--- src/rtl/serial_subtractor_pkg.sv ---
// Shared types and sizing for the bit-serial subtractor: FSM encoding,
// default score width and counter sizing.
package serial_subtractor_pkg;

    typedef enum logic [1:0] {
        ST_IDLE  = 2'd0,
        ST_SHIFT = 2'd1,
        ST_DONE  = 2'd2
    } sub_state_e;

    localparam int SCORE_WIDTH = 20;

    function automatic int cnt_width(input int w);
        return $clog2(w);
    endfunction

endpackage

--- src/rtl/serial_subtractor_full_subtractor.sv ---
// Single-bit full subtractor cell: d = a - b - bin, with borrow out.
module full_subtractor (
    input  logic a,
    input  logic b,
    input  logic bin,
    output logic d,
    output logic bout
);

    assign d    = a ^ b ^ bin;
    assign bout = (~a & b) | (~(a ^ b) & bin);

endmodule

--- src/rtl/serial_subtractor.sv ---
// Bit-serial subtractor, LSB first, one full-subtractor cell plus a registered borrow.
// Optional macro SERIAL_SUB_SAT_FLOOR_EN floors diff at zero when the result borrows.
module serial_subtractor
    import serial_subtractor_pkg::*;
#(
    parameter int WIDTH = SCORE_WIDTH
) (
    input  logic             clk,
    input  logic             reset,
    input  logic             start,
    input  logic [WIDTH-1:0] A,
    input  logic [WIDTH-1:0] B,
    output logic             busy,
    output logic             done,
    output logic [WIDTH-1:0] diff,
    output logic             borrow
);

    localparam int CNT_W = cnt_width(WIDTH);
    localparam logic [CNT_W-1:0] CNT_LAST = CNT_W'(WIDTH - 1);

    sub_state_e       state_q, state_d;
    logic [WIDTH-1:0] a_q, a_d;
    logic [WIDTH-1:0] b_q, b_d;
    // Holds the WIDTH-1 low result bits; the last bit comes straight from the cell.
    logic [WIDTH-2:0] res_q, res_d;
    logic [CNT_W-1:0] cnt_q, cnt_d;
    logic             br_q, br_d;
    logic             busy_q, busy_d;
    logic             done_q, done_d;
    logic [WIDTH-1:0] diff_q, diff_d;
    logic             borrow_q, borrow_d;

    logic             fs_d;
    logic             fs_bout;
    logic [WIDTH-1:0] res_full;

    full_subtractor u_fs (
        .a    (a_q[0]),
        .b    (b_q[0]),
        .bin  (br_q),
        .d    (fs_d),
        .bout (fs_bout)
    );

    assign res_full = {fs_d, res_q};

    // Next-state, datapath shift and output load logic
    always_comb begin
        state_d  = state_q;
        a_d      = a_q;
        b_d      = b_q;
        res_d    = res_q;
        cnt_d    = cnt_q;
        br_d     = br_q;
        diff_d   = diff_q;
        borrow_d = borrow_q;
        case (state_q)
            ST_IDLE: begin
                if (start) begin
                    state_d = ST_SHIFT;
                    a_d     = A;
                    b_d     = B;
                    res_d   = {(WIDTH-1){1'b0}};
                    cnt_d   = {CNT_W{1'b0}};
                    br_d    = 1'b0;
                end else begin
                    state_d = ST_IDLE;
                end
            end
            ST_SHIFT: begin
                a_d   = {1'b0, a_q[WIDTH-1:1]};
                b_d   = {1'b0, b_q[WIDTH-1:1]};
                res_d = res_full[WIDTH-1:1];
                br_d  = fs_bout;
                cnt_d = cnt_q + {{(CNT_W-1){1'b0}}, 1'b1};
                if (cnt_q == CNT_LAST) begin
                    state_d  = ST_DONE;
                    borrow_d = fs_bout;
`ifdef SERIAL_SUB_SAT_FLOOR_EN
                    if (fs_bout) begin
                        diff_d = {WIDTH{1'b0}};
                    end else begin
                        diff_d = res_full;
                    end
`else
                    diff_d = res_full;
`endif
                end else begin
                    state_d = ST_SHIFT;
                end
            end
            ST_DONE: begin
                state_d = ST_IDLE;
            end
            default: begin
                state_d = ST_IDLE;
            end
        endcase
        busy_d = (state_d != ST_IDLE);
        done_d = (state_d == ST_DONE);
    end

    // State and datapath registers with synchronous reset
    always_ff @(posedge clk) begin
        if (reset) begin
            state_q  <= ST_IDLE;
            a_q      <= {WIDTH{1'b0}};
            b_q      <= {WIDTH{1'b0}};
            res_q    <= {(WIDTH-1){1'b0}};
            cnt_q    <= {CNT_W{1'b0}};
            br_q     <= 1'b0;
            busy_q   <= 1'b0;
            done_q   <= 1'b0;
            diff_q   <= {WIDTH{1'b0}};
            borrow_q <= 1'b0;
        end else begin
            state_q  <= state_d;
            a_q      <= a_d;
            b_q      <= b_d;
            res_q    <= res_d;
            cnt_q    <= cnt_d;
            br_q     <= br_d;
            busy_q   <= busy_d;
            done_q   <= done_d;
            diff_q   <= diff_d;
            borrow_q <= borrow_d;
        end
    end

    assign busy   = busy_q;
    assign done   = done_q;
    assign diff   = diff_q;
    assign borrow = borrow_q;

endmodule

--- config.mk ---
export PLATFORM = ihp-sg13g2
export DESIGN_NAME = serial_subtractor
export DESIGN_NICKNAME = d
export VERILOG_FILES = /design/src/rtl/serial_subtractor_pkg.sv /design/src/rtl/serial_subtractor_full_subtractor.sv /design/src/rtl/serial_subtractor.sv
export SDC_FILE = /design/constraint.sdc
export NUM_CORES = 1
export LEC_CHECK = 0
export BUFFER_PORTS_ARGS = -buffer_cell sg13g2_buf_2
export CELL_PAD_IN_SITES_DETAIL_PLACEMENT = 1
export CELL_PAD_IN_SITES_GLOBAL_PLACEMENT = 1
export CORE_MARGIN = 20
export CORE_UTILIZATION = 40
export DETAILED_ROUTE_END_ITERATION = 8
export GPL_TIMING_DRIVEN = 0
export PLACE_DENSITY = 0.74
export SLEW_MARGIN = 15
export SYNTH_ARGS = -nofsm -noshare
export SYNTH_HDL_FRONTEND = slang
export SYNTH_HIERARCHICAL = 1
export SYNTH_SLANG_ARGS = --single-unit
export TNS_END_PERCENT = 50
--- constraint.sdc ---
create_clock -name clk -period 1.35 [get_ports clk]
set_input_delay 0.27 -clock clk [delete_from_list [all_inputs] [get_ports clk]]
set_output_delay 0.27 -clock clk [all_outputs]
set_load 0.01 [all_outputs]
## Word-level counts from Yosys, hierarchy flattened

Index checks and enable logic that the tools add are counted.

- Add/sub/neg operators: 1
- Equality and inequality tests: 4
- Mux-type cells: 13
- Bitwise operators: 7
- Reduce and logical (&&, ||, !) cells: 5

Operator list:

| cell | count |
|---|---|
| one-hot mux 20 bit (2 select lines) | 2 |
| two-way mux 20 bit | 2 |
| one-hot mux 19 bit (2 select lines) | 1 |
| two-way mux 19 bit | 1 |
| one-hot mux 5 bit (2 select lines) | 1 |
| adder 5 x 1 -> 5 bit (second input constant) | 1 |
| == test 5 bit (second input constant) | 1 |
| two-way mux 5 bit | 1 |
| one-hot mux 2 bit (2 select lines) | 1 |
| AND reduction 2 bit | 2 |
| nonzero test 2 bit | 2 |
| AND 1 bit | 2 |
| == test 2 x 1 -> 1 bit (second input constant) | 1 |
| == test 2 bit (second input constant) | 1 |
| logical NOT 2 bit | 1 |
| two-way mux 1 bit | 2 |
| two-way mux 2 bit | 1 |
| inequality test 2 bit (second input constant) | 1 |
| inverter 1 bit | 2 |
| one-hot mux 1 bit (2 select lines) | 1 |
| XOR 1 bit | 2 |
| OR 1 bit | 1 |

- Register bits: 90
- Input bits: 43
- Output and inout port bits: 23
- Word-level logic and storage cells: 40

## Depth between registers and ports, before layout

Gate-level depths: netlist (run 1).

- Word-level depth: 5
- Gate-level depth with buffers: 6
- Gate-level depth less buffers: 4

## By module

Netlist (run 1), hierarchy kept.

By module, submodules not included:

| module | instances | cells each | area an instance (µm²) |
|---|---|---|---|
| serial_subtractor | 1 | 452 | 7,987.0 |
| full_subtractor | 1 | 5 | 52.6 |

## Least setup slack after synthesis (run 1)

No wires, ideal clock.

- Path kind: register to register
- From: reg state_q[0]
- To: reg diff_q[6] (netlist: diff[6])
- Setup time: 122 ps
- Arrival time: 853 ps
- Required time: 1,228 ps
- Slack: 375 ps
- Stages on the path, launching flop included: 7
- Path buffers: 3
- Period minus slack after synthesis: 975 ps
- Cells stage by stage: dfrbpq_1 -> nor2b_2 -> buf_8 -> and4_1 -> buf_8 -> buf_16 -> mux2_1

- Longest elaborated chain between the ends: 2

RTL lines:

| what | RTL line | text |
|---|---|---|
| start, declared | serial_subtractor.sv:22 | `sub_state_e state_q, state_d;` |
| start signal, assigned | serial_subtractor.sv:118 | `state_q <= state_d;` |
| == test 2 x 1 -> 1 bit | serial_subtractor.sv:58 | `case (state_q)` |
| AND reduction 2 bit (no source line) | - |  |
| end signal, assigned | serial_subtractor.sv:115 | `diff_q <= {WIDTH{1'b0}};` |
| end signal, assigned | serial_subtractor.sv:126 | `diff_q <= diff_d;` |
| end, declared | serial_subtractor.sv:31 | `logic [WIDTH-1:0] diff_q, diff_d;` |

No other way between the ends.
A chain may end at the register's enable or synchronous reset.

==> results of run 1 <==
[critical path, cell delays in order, from the launching register on]
cell,delay (ps)
dfrbpq_1,190
buf_4,90
buf_2,130
inv_2,100
o21ai_1,60
buf_1,120
buf_2,110
buf_2,130
a221oi_1,190
[layout by cell type, fill, tap and decap left out, types with 21 or more instances in the layout]
| cell | n |
|---|---|
| tiehi | 89 |
| dfrbpq_1 | 88 |
| buf_2 | 81 |
| o21ai_1 | 67 |
| buf_1 | 53 |
| nor2b_1 | 48 |
| inv_1 | 45 |
| nand2b_1 | 42 |
| a221oi_1 | 38 |
| a21oi_1 | 25 |
| mux2_1 | 23 |
| nand2_1 | 21 |
[path summary, 6_finish.rpt]
check | slack (ps) | startpoint | end | depth (start not counted)
setup / recovery | 70 | done$_SDFF_PP0_ | b_q[15]$_SDFFE_PP0P_ | 8
setup reg to reg | 70 | done$_SDFF_PP0_ | b_q[15]$_SDFFE_PP0P_ | 8
hold / removal | 170 | B[19] | b_q[19]$_SDFFE_PP0P_ | 3
hold reg to reg | 300 | a_q[11]$_SDFFE_PP0P_ | a_q[11]$_SDFFE_PP0P_ | 2
[cell type report]
class / instances / area (µm²)
Clock inverter: 7 / 38.10
Buffer: 42 / 460.9
Fill cell: 1323 / 8874
Sequential cell: 89 / 4362
Clock buffer: 17 / 749.3
Timing Repair Buffer: 103 / 925.3
Tie cell: 89 / 645.9
Inverter: 39 / 214.1
Multi-Input combinational cell: 286 / 2999
[sequential cells by signal, summed over array words and instances (netlist names)]
name,cells
a_q,20
borrow,1
res_q,19
done,1
br_q,1
b_q,20
diff,20
state_q,1
busy,1
cnt_q,5
[through the flow]
stage | std cells | area (µm²)
6_report | 672 | 10390
2_1_floorplan | 545 | 8678
3_5_place_dp | 647 | 9535
4_1_cts | 672 | 10360
3_3_place_gp | 609 | 9259
5_1_grt | 672 | 10390
[power by group through the flow]
stage	registers [mW]	clock network, mW	logic [mW]
final	3.74	2.63	0.425
after global routing	3.74	2.77	0.481
after floorplan	3.76	0	0.264
after CTS	3.74	2.67	0.417
after detailed placement	3.77	0	0.406
after global placement	3.76	0	0.368
[cell usage after synthesis (2+ instances only)]
master,n,share of area
and4_1,2,0.0036
buf_4,2,0.0036
a21oi_1,25,0.028
nand2_1,21,0.019
buf_16,2,0.011
nor2_1,5,0.0045
nor2b_1,48,0.054
xnor2_1,2,0.0036
nand4_1,2,0.0027
mux2_1,23,0.052
nand2b_1,42,0.047
buf_8,3,0.0088
nand3_1,5,0.0056
a221oi_1,38,0.069
dfrbpq_1,89,0.54
buf_1,26,0.023
buf_2,9,0.010
o21ai_1,67,0.076
inv_1,39,0.026
[what timing repair did]
action / CTS / global route
hold endpoints to repair: 0 / 0
cloned: 0 / 0
setup buffers: 1 / 0
gates resized for setup: 11 / 9
pin swaps: 0 / 2
setup endpoints to repair: 34 / 48
[layer usage]
layer | vias to the layer above | part of all wire
Metal1 | 1984 | -
Metal2 | 1647 | 0.57
Metal3 | 19 | 0.42
Metal4 | 0 | 0.0052
Metal5 | - | 0
[kinds of logic after synthesis]
logic type	count (synthesis)	share of synthesized area
other cells	1	0.0009027
flops	89	0.5423
buf+inv	81	0.08373
mux	23	0.05191
simple gates	130	0.1438
xor+xnor	2	0.003611
compound gates	131	0.1738
==> impl_metrics.toml, run 1 <==
[floorplan]
core_um2 = 19270
fp.dieW_um = 181.8
initial_core_util = 0.4172
taps = 0
die_area_um2 = 33040
io_pins = 66
placement_rows = 36
die_y_um = 181.8

[power_and_ir_drop]
power.total_mw = 6.789
combPwrFrac = 0.063
p_sw_frac = 0.1639
p_per_area_nw_per_um2 = 653.1
p_int_mw = 5.675
seqPwrFrac = 0.551
clkPwrFrac = 0.387
peakVddDrop_v = 0.02304
p_leak_nw = 546.2
power_switching_mw = 1.113

[global_route]
grt_use_metal2 = 0.1877
grt.busiest_layer = "Metal2"
grtUsagemetal4 = 0
grt_pass1_wl_mm = 27.42
grtUsagemetal3 = 0.1082
antenna_found_initial = 0
grt_overflow = 0
grt_usage = 0.07168
grt_max_degree = 17
grt_pass1_vias = 4090

[drt]
vias_per_cell = 5.432
route.detailed.drc = 0
drt-total-wl_mm = 16.89
dr_wl_metal3_mm = 7.109
wl_metal4_um = 87
drt-metal2-wl_mm = 9.696
post_drt_wl_per_cell_um = 25.14
ant_nets = 0
firstDrtPassIters = 4
dr_total_vias = 3650
first_iter_violations = 119

[yosys]
ys_ff_latch = 89
synth_area_per_cell_um2 = 17.59
synth-seq-area-share = 0.5423
yosysUniqueCellTypes = 26
synth_flop_cell = "dfrbpq_1"
yosys_warnings = 4
syn_area_um2 = 8040
synthCells = 457

[finish]
drive_above_1_share = 0.1682
fin_nets = 710
post-route-util = 0.5395
antenna_cells = 0
syn_to_final_growth_pct = 29.29

[worst_setup_path]
cp.required_ps = 1480
cp_data_arrival_time_ps = 1410
end_kind = "flip-flop"
cp-start-kind = "flip-flop"
crit_type = "flip-flop to flip-flop"
cp_max_fo = 8

[timing]
period_share = 0.9478
worst_pin_slew_ps = 210.5
finalHoldViolCount = 0
hold_slack_ps = 173.9
fanout_violations = 1
grt_setup_unrepaired = "yes"
finalCriticalPeriod_ps = 1280
timing.fmax_mhz = 781.5
worst_slack_ps = 70.46
fin_tns_setup_ps = 0
slew_violations = 0
relSlewSlack = 0.9161
skew_ps = 8.246
setup_viol = 0

[placed_design]
preCtsSetupSlack_ps = -307.7
portBuffers = 64
dp_hpwl_mm = 13.09
gp_congestion = 0.4932

[clock_tree]
cts_hold_buf = 0
clk_latency_ps = 300
cts_tree = "done"
cts_made_buffers = 17
cts-root-buf = "buf_8"
clk_pin_slew_worst_paths_ps = 30
htreeDepth = 4
clock-sinks = 89
cts_max_path_buffers = 2

[worst_hold_path]
worst_hold_path_type = "primary input to flip-flop"

[run]
max_cap_violations = 0

[run_status]
failed_checks = "fanout limit"
outcome = "finished with violations"
Power figures use the tool's default switching activity.
==> inputs of run 2 (changes only) <==
CORE_UTILIZATION = 46   (was 40)
PLACE_DENSITY = 0.83   (was 0.74)
clock period = 1.25 ns   (was 1.35 ns; I/O delays follow)
==> run 2 against run 1 <==
The flow still finishes with violations (fanout limit). Cell count up 0.74%. Via count up 3.1%. Cell area down 2.3%. Maximum frequency up 5.9%. Critical path type unchanged.
==> impl_metrics.toml, run 2 (same netlist as run 1, synthesis figures left out) <==
[global_route]
antenna_found_initial = 0
grt_max_degree = 17
grt_pass1_wl_mm = 26.95
grt_overflow = 0
grt_usage = 0.08046
grt_pass1_vias = 4017

[clock_tree]
cts_made_buffers = 17
clk_latency_ps = 340
htreeDepth = 4
cts-root-buf = "buf_4"
cts_tree = "done"
clk_pin_slew_worst_paths_ps = 40
cts_max_path_buffers = 2
clock-sinks = 89

[placed_design]
dp_hpwl_mm = 13.14
portBuffers = 64
gp_congestion = 0.4793
place_area_um2 = 9535

[worst_setup_path]
cp-start-kind = "flip-flop"
end_kind = "flip-flop"
cp.required_ps = 1470
cp_max_fo = 8
cp_data_arrival_time_ps = 1430
crit_type = "flip-flop to flip-flop"

[drt]
route.detailed.drc = 0
wl_metal4_um = 330
vias_per_cell = 5.560
first_iter_violations = 159
drt-total-wl_mm = 17.03
ant_nets = 0
dr_wl_metal3_mm = 6.753
dr_total_vias = 3764
drt-metal2-wl_mm = 9.942
topRoutingLayerUsed = "Metal5"
firstDrtPassIters = 4
post_drt_wl_per_cell_um = 25.16

[floorplan]
placement_rows = 34
core_um2 = 16960
fp.dieW_um = 172.2
die_area_um2 = 29650
io_pins = 66
taps = 0
die_y_um = 172.2
initial_core_util = 0.4739

[run_status]
failed_checks = "fanout limit"
outcome = "finished with violations"

[timing]
timing.fmax_mhz = 827.9
finalHoldViolCount = 0
slew_violations = 0
period_share = 0.9663
fanout_violations = 1
worst_pin_slew_ps = 212.4
setup_viol = 0
skew_ps = 4.214
finalCriticalPeriod_ps = 1208
relSlewSlack = 0.9153

[power_and_ir_drop]
power.total_mw = 6.242
p_leak_nw = 407.8
peakVddDrop_v = 0.005957
p_per_area_nw_per_um2 = 614.9

[worst_hold_path]
worst_hold_path_type = "primary input to flip-flop"

[finish]
multi_input_area_um2 = 3006
drive_above_1_share = 0.1743
post-route-util = 0.5984
antenna_cells = 0
syn_to_final_growth_pct = 26.27
stdcell_area_um2 = 10150
mostFrequentLayoutCell = "tiehi"
regArea_um2 = 4364
fin_nets = 715
fillers = 1164
layout_common_cells = "89 x tiehi, 87 x dfrbpq_1, 80 x buf_2"

[run]
max_cap_violations = 0
## run 2: cell count changes in the layout (fill, tap and decap cells not counted), sizes merged
cell,delta
buf,+5
## run 2: repair_timing
item	4_1_cts	5_1_grt
hold buffers	0	0
setup buffers	1	5
pin swaps	3	6
gates cloned	0	0
resized for setup	22	10
endpoints found under the setup margin	68	62
## run 2: area by class of cell
| cell class | count | share of cell area |
|---|---|---|
| tie | 89 | 0.06363 |
| timing repair buffer | 108 | 0.09723 |
| clock buffer | 17 | 0.03861 |
| sequential | 89 | 0.4298 |
| clock inverter | 7 | 0.003753 |
| buffer | 42 | 0.04933 |
| inverter | 39 | 0.02145 |
| multi-input combinational | 286 | 0.2962 |
## run 2: layer usage
metal | track usage | up-vias
Metal1 | - | 1985
Metal2 | 0.2204 | 1717
Metal3 | 0.1129 | 60
Metal4 | 0.001243 | 2
Metal5 | 0 | -
## run 2: stage by stage
step / hold WS (ps) / TNS, ps / setup slack, ps / instances
2_1_floorplan: 278.3 / 0 / 275.2 / 545
3_3_place_gp: 288.9 / 0 / 151.8 / 609
3_5_place_dp: 293.0 / -9157 / -324.1 / 647
4_1_cts: 102.6 / 0 / 19.47 / 672
5_1_grt: 102.3 / -162.0 / -20.16 / 677
6_report: 113.4 / 0 / 42.11 / 677
## run 2: path summary, 6_finish.rpt
check	slack (ps)	cells after the start	endpoint	startpoint
worst max-delay path	40	6	diff[15]$_SDFFE_PP0P_	cnt_q[1]$_SDFFE_PP0P_
worst min-delay path	110	3	a_q[19]$_SDFFE_PP0P_	A[19]
worst max register to register	40	6	diff[15]$_SDFFE_PP0P_	cnt_q[1]$_SDFFE_PP0P_
worst min register to register	300	2	a_q[1]$_SDFFE_PP0P_	a_q[1]$_SDFFE_PP0P_
## run 2: critical path, stage by stage, from the launching register on
cell and delay, ps:
dfrbpq_1 230, and2_2 160, and4_1 190, buf_8 100, buf_16 70, buf_2 140, mux2_1 190
## run 2: power by group
part,internal (mW),switching (mW)
registers,3.99,0.0418
logic,0.218,0.267
clock network,0.983,0.742
==> inputs of run 3 (changes only) <==
CORE_ASPECT_RATIO = 0.9   (was not set)
==> run 3 against run 2 <==
Die area is essentially flat. Cell count is 0.89% lower. Sequential share of layout area is 1.3 points lower. Largest power group unchanged. Maximum frequency rose by 0.49%. Sequential power is essentially flat. Wire length is 3.6% higher. The run still ends with fanout limit unresolved. Clock skew grew 3.5 ps. Highest routed layer unchanged. Clock power up 65%. Sequential cell count did not move.
==> impl_metrics.toml, run 3 (same netlist as run 1, synthesis figures left out) <==
[floorplan]
die_area_um2 = 29670
fp.dieW_um = 179.4
placement_rows = 32
initial_core_util = 0.4791
io_pins = 66
die_y_um = 165.4
core_um2 = 16780
taps = 0

[run_status]
failed_checks = "fanout limit"
outcome = "finished with violations"

[timing]
setup_viol = 0
skew_ps = 7.716
finalHoldViolCount = 0
timing.fmax_mhz = 831.9
finalCriticalPeriod_ps = 1202
fanout_violations = 1
grt_setup_unrepaired = "no"
period_share = 0.9616
slew_violations = 0
hold_slack_ps = 156.6
relSlewSlack = 0.9150
worst_pin_slew_ps = 213.2

[power_and_ir_drop]
p_per_area_nw_per_um2 = 702.7
power.total_mw = 7.348
p_leak_nw = 389.4
peakVddDrop_v = 0.005181

[drt]
post_drt_wl_per_cell_um = 26.29
route.detailed.drc = 0
dr_total_vias = 3728
vias_per_cell = 5.556
drt-total-wl_mm = 17.64
first_iter_violations = 178
ant_nets = 0
firstDrtPassIters = 5

[worst_setup_path]
end_kind = "flip-flop"
cp_max_fo = 8
cp-start-kind = "flip-flop"
reg2reg_depth = 6
cp_data_arrival_time_ps = 1370
cp.required_ps = 1420
reg2reg_to = "diff[18]$_SDFFE_PP0P_"
timing.rr.start = "cnt_q[1]$_SDFFE_PP0P_"
r2r_slack_ps = 50
crit_type = "flip-flop to flip-flop"

[finish]
regArea_um2 = 4364
mostFrequentLayoutCell = "tiehi"
final_cells = 671
antenna_cells = 0
drive_above_1_share = 0.1759
fin_nets = 709
fillers = 1114
syn_to_final_growth_pct = 30.06
layout_common_cells = "89 x tiehi, 87 x dfrbpq_1, 80 x buf_2"
stdcell_area_um2 = 10460
multi_input_area_um2 = 3006

[clock_tree]
cts_made_buffers = 17
postCtsSetupBuffers = 0
cts_tree = "done"
htreeDepth = 4
cts-root-buf = "buf_8"
cts_max_path_buffers = 2
clk_latency_ps = 300
cts_hold_buf = 0
clk_pin_slew_worst_paths_ps = 30
clock-sinks = 89

[placed_design]
dp_hpwl_mm = 13.28
dp_cells = 647
place_area_um2 = 9535
portBuffers = 64
gp_congestion = 0.4855

[global_route]
grt_pass1_wl_mm = 27.60
grt_max_degree = 17
grt_overflow = 0
grt_pass1_vias = 4102
grt_usage = 0.08290
antenna_found_initial = 0

[run]
max_cap_violations = 0

[worst_hold_path]
min_to = "b_q[19]$_SDFFE_PP0P_"
worstHoldStart = "B[19]"
worst_hold_path_type = "primary input to flip-flop"
worstHoldPathCells = 3
run 3: changes by cell type in the layout (fill, tap and decap cells not counted):
| cell | before | now |
|---|---|---|
| buf_16 | 2 | 18 |
| buf_8 | 26 | 10 |
| buf_1 | 56 | 50 |
run 3: timing repair:
item	4_1_cts	5_1_grt
pin swaps	0	3
cloned	0	0
endpoints found under the setup margin	60	60
resized for setup	20	11
run 3: cell type report:
| type | count | area share |
|---|---|---|
| timing repair buffer | 102 | 0.08936 |
| multi-input combinational | 286 | 0.2875 |
| tie | 89 | 0.06177 |
| sequential | 89 | 0.4173 |
| clock inverter | 7 | 0.003644 |
| clock buffer | 17 | 0.07166 |
| buffer | 42 | 0.04789 |
| inverter | 39 | 0.02082 |
run 3: how the worst max path moves through the flow:
stage                     slack, ps                  start                    end
after global routing              4  state_q[0]$_SDFF_PP0_  res_q[4]$_SDFFE_PP0P_
after global placement          160        done$_SDFF_PP0_   b_q[16]$_SDFFE_PP0P_
after floorplan                 280  state_q[0]$_SDFF_PP0_   diff[6]$_SDFFE_PP0P_
after detailed placement       -320  state_q[0]$_SDFF_PP0_    b_q[5]$_SDFFE_PP0P_
final                            50  cnt_q[1]$_SDFFE_PP0P_  diff[18]$_SDFFE_PP0P_
after CTS                       0.1        done$_SDFF_PP0_    a_q[6]$_SDFFE_PP0P_
run 3: worst max-delay path: stages, from the launching register on:
cell	delay (ps)
dfrbpq_1	230
and2_2	160
and4_1	190
buf_8	100
buf_16	70
buf_2	140
mux2_1	190
run 3: power by group:
part	switching [mW]	internal, mW
Clock	0.897	1.93
Sequential	0.0424	4.00
Combinational	0.268	0.213
run 3: routing by layer:
layer	global-route usage	wire, µm	vias to the layer above
Metal5	0	22	-
Metal3	0.1201	7073	64
Metal4	0	236	2
Metal2	0.2240	10310	1688
Metal1	-	-	1974
run 3: through the flow:
stage               setup TNS (ps)  worst slack (ps)    util
floorplan                        0             275.2       -
global placement                 0             163.3  0.5518
detailed placement           -8877            -318.2  0.5682
CTS                              0            0.1067  0.6206
global route                     0             3.806  0.6232
finish                           0             47.97  0.6232
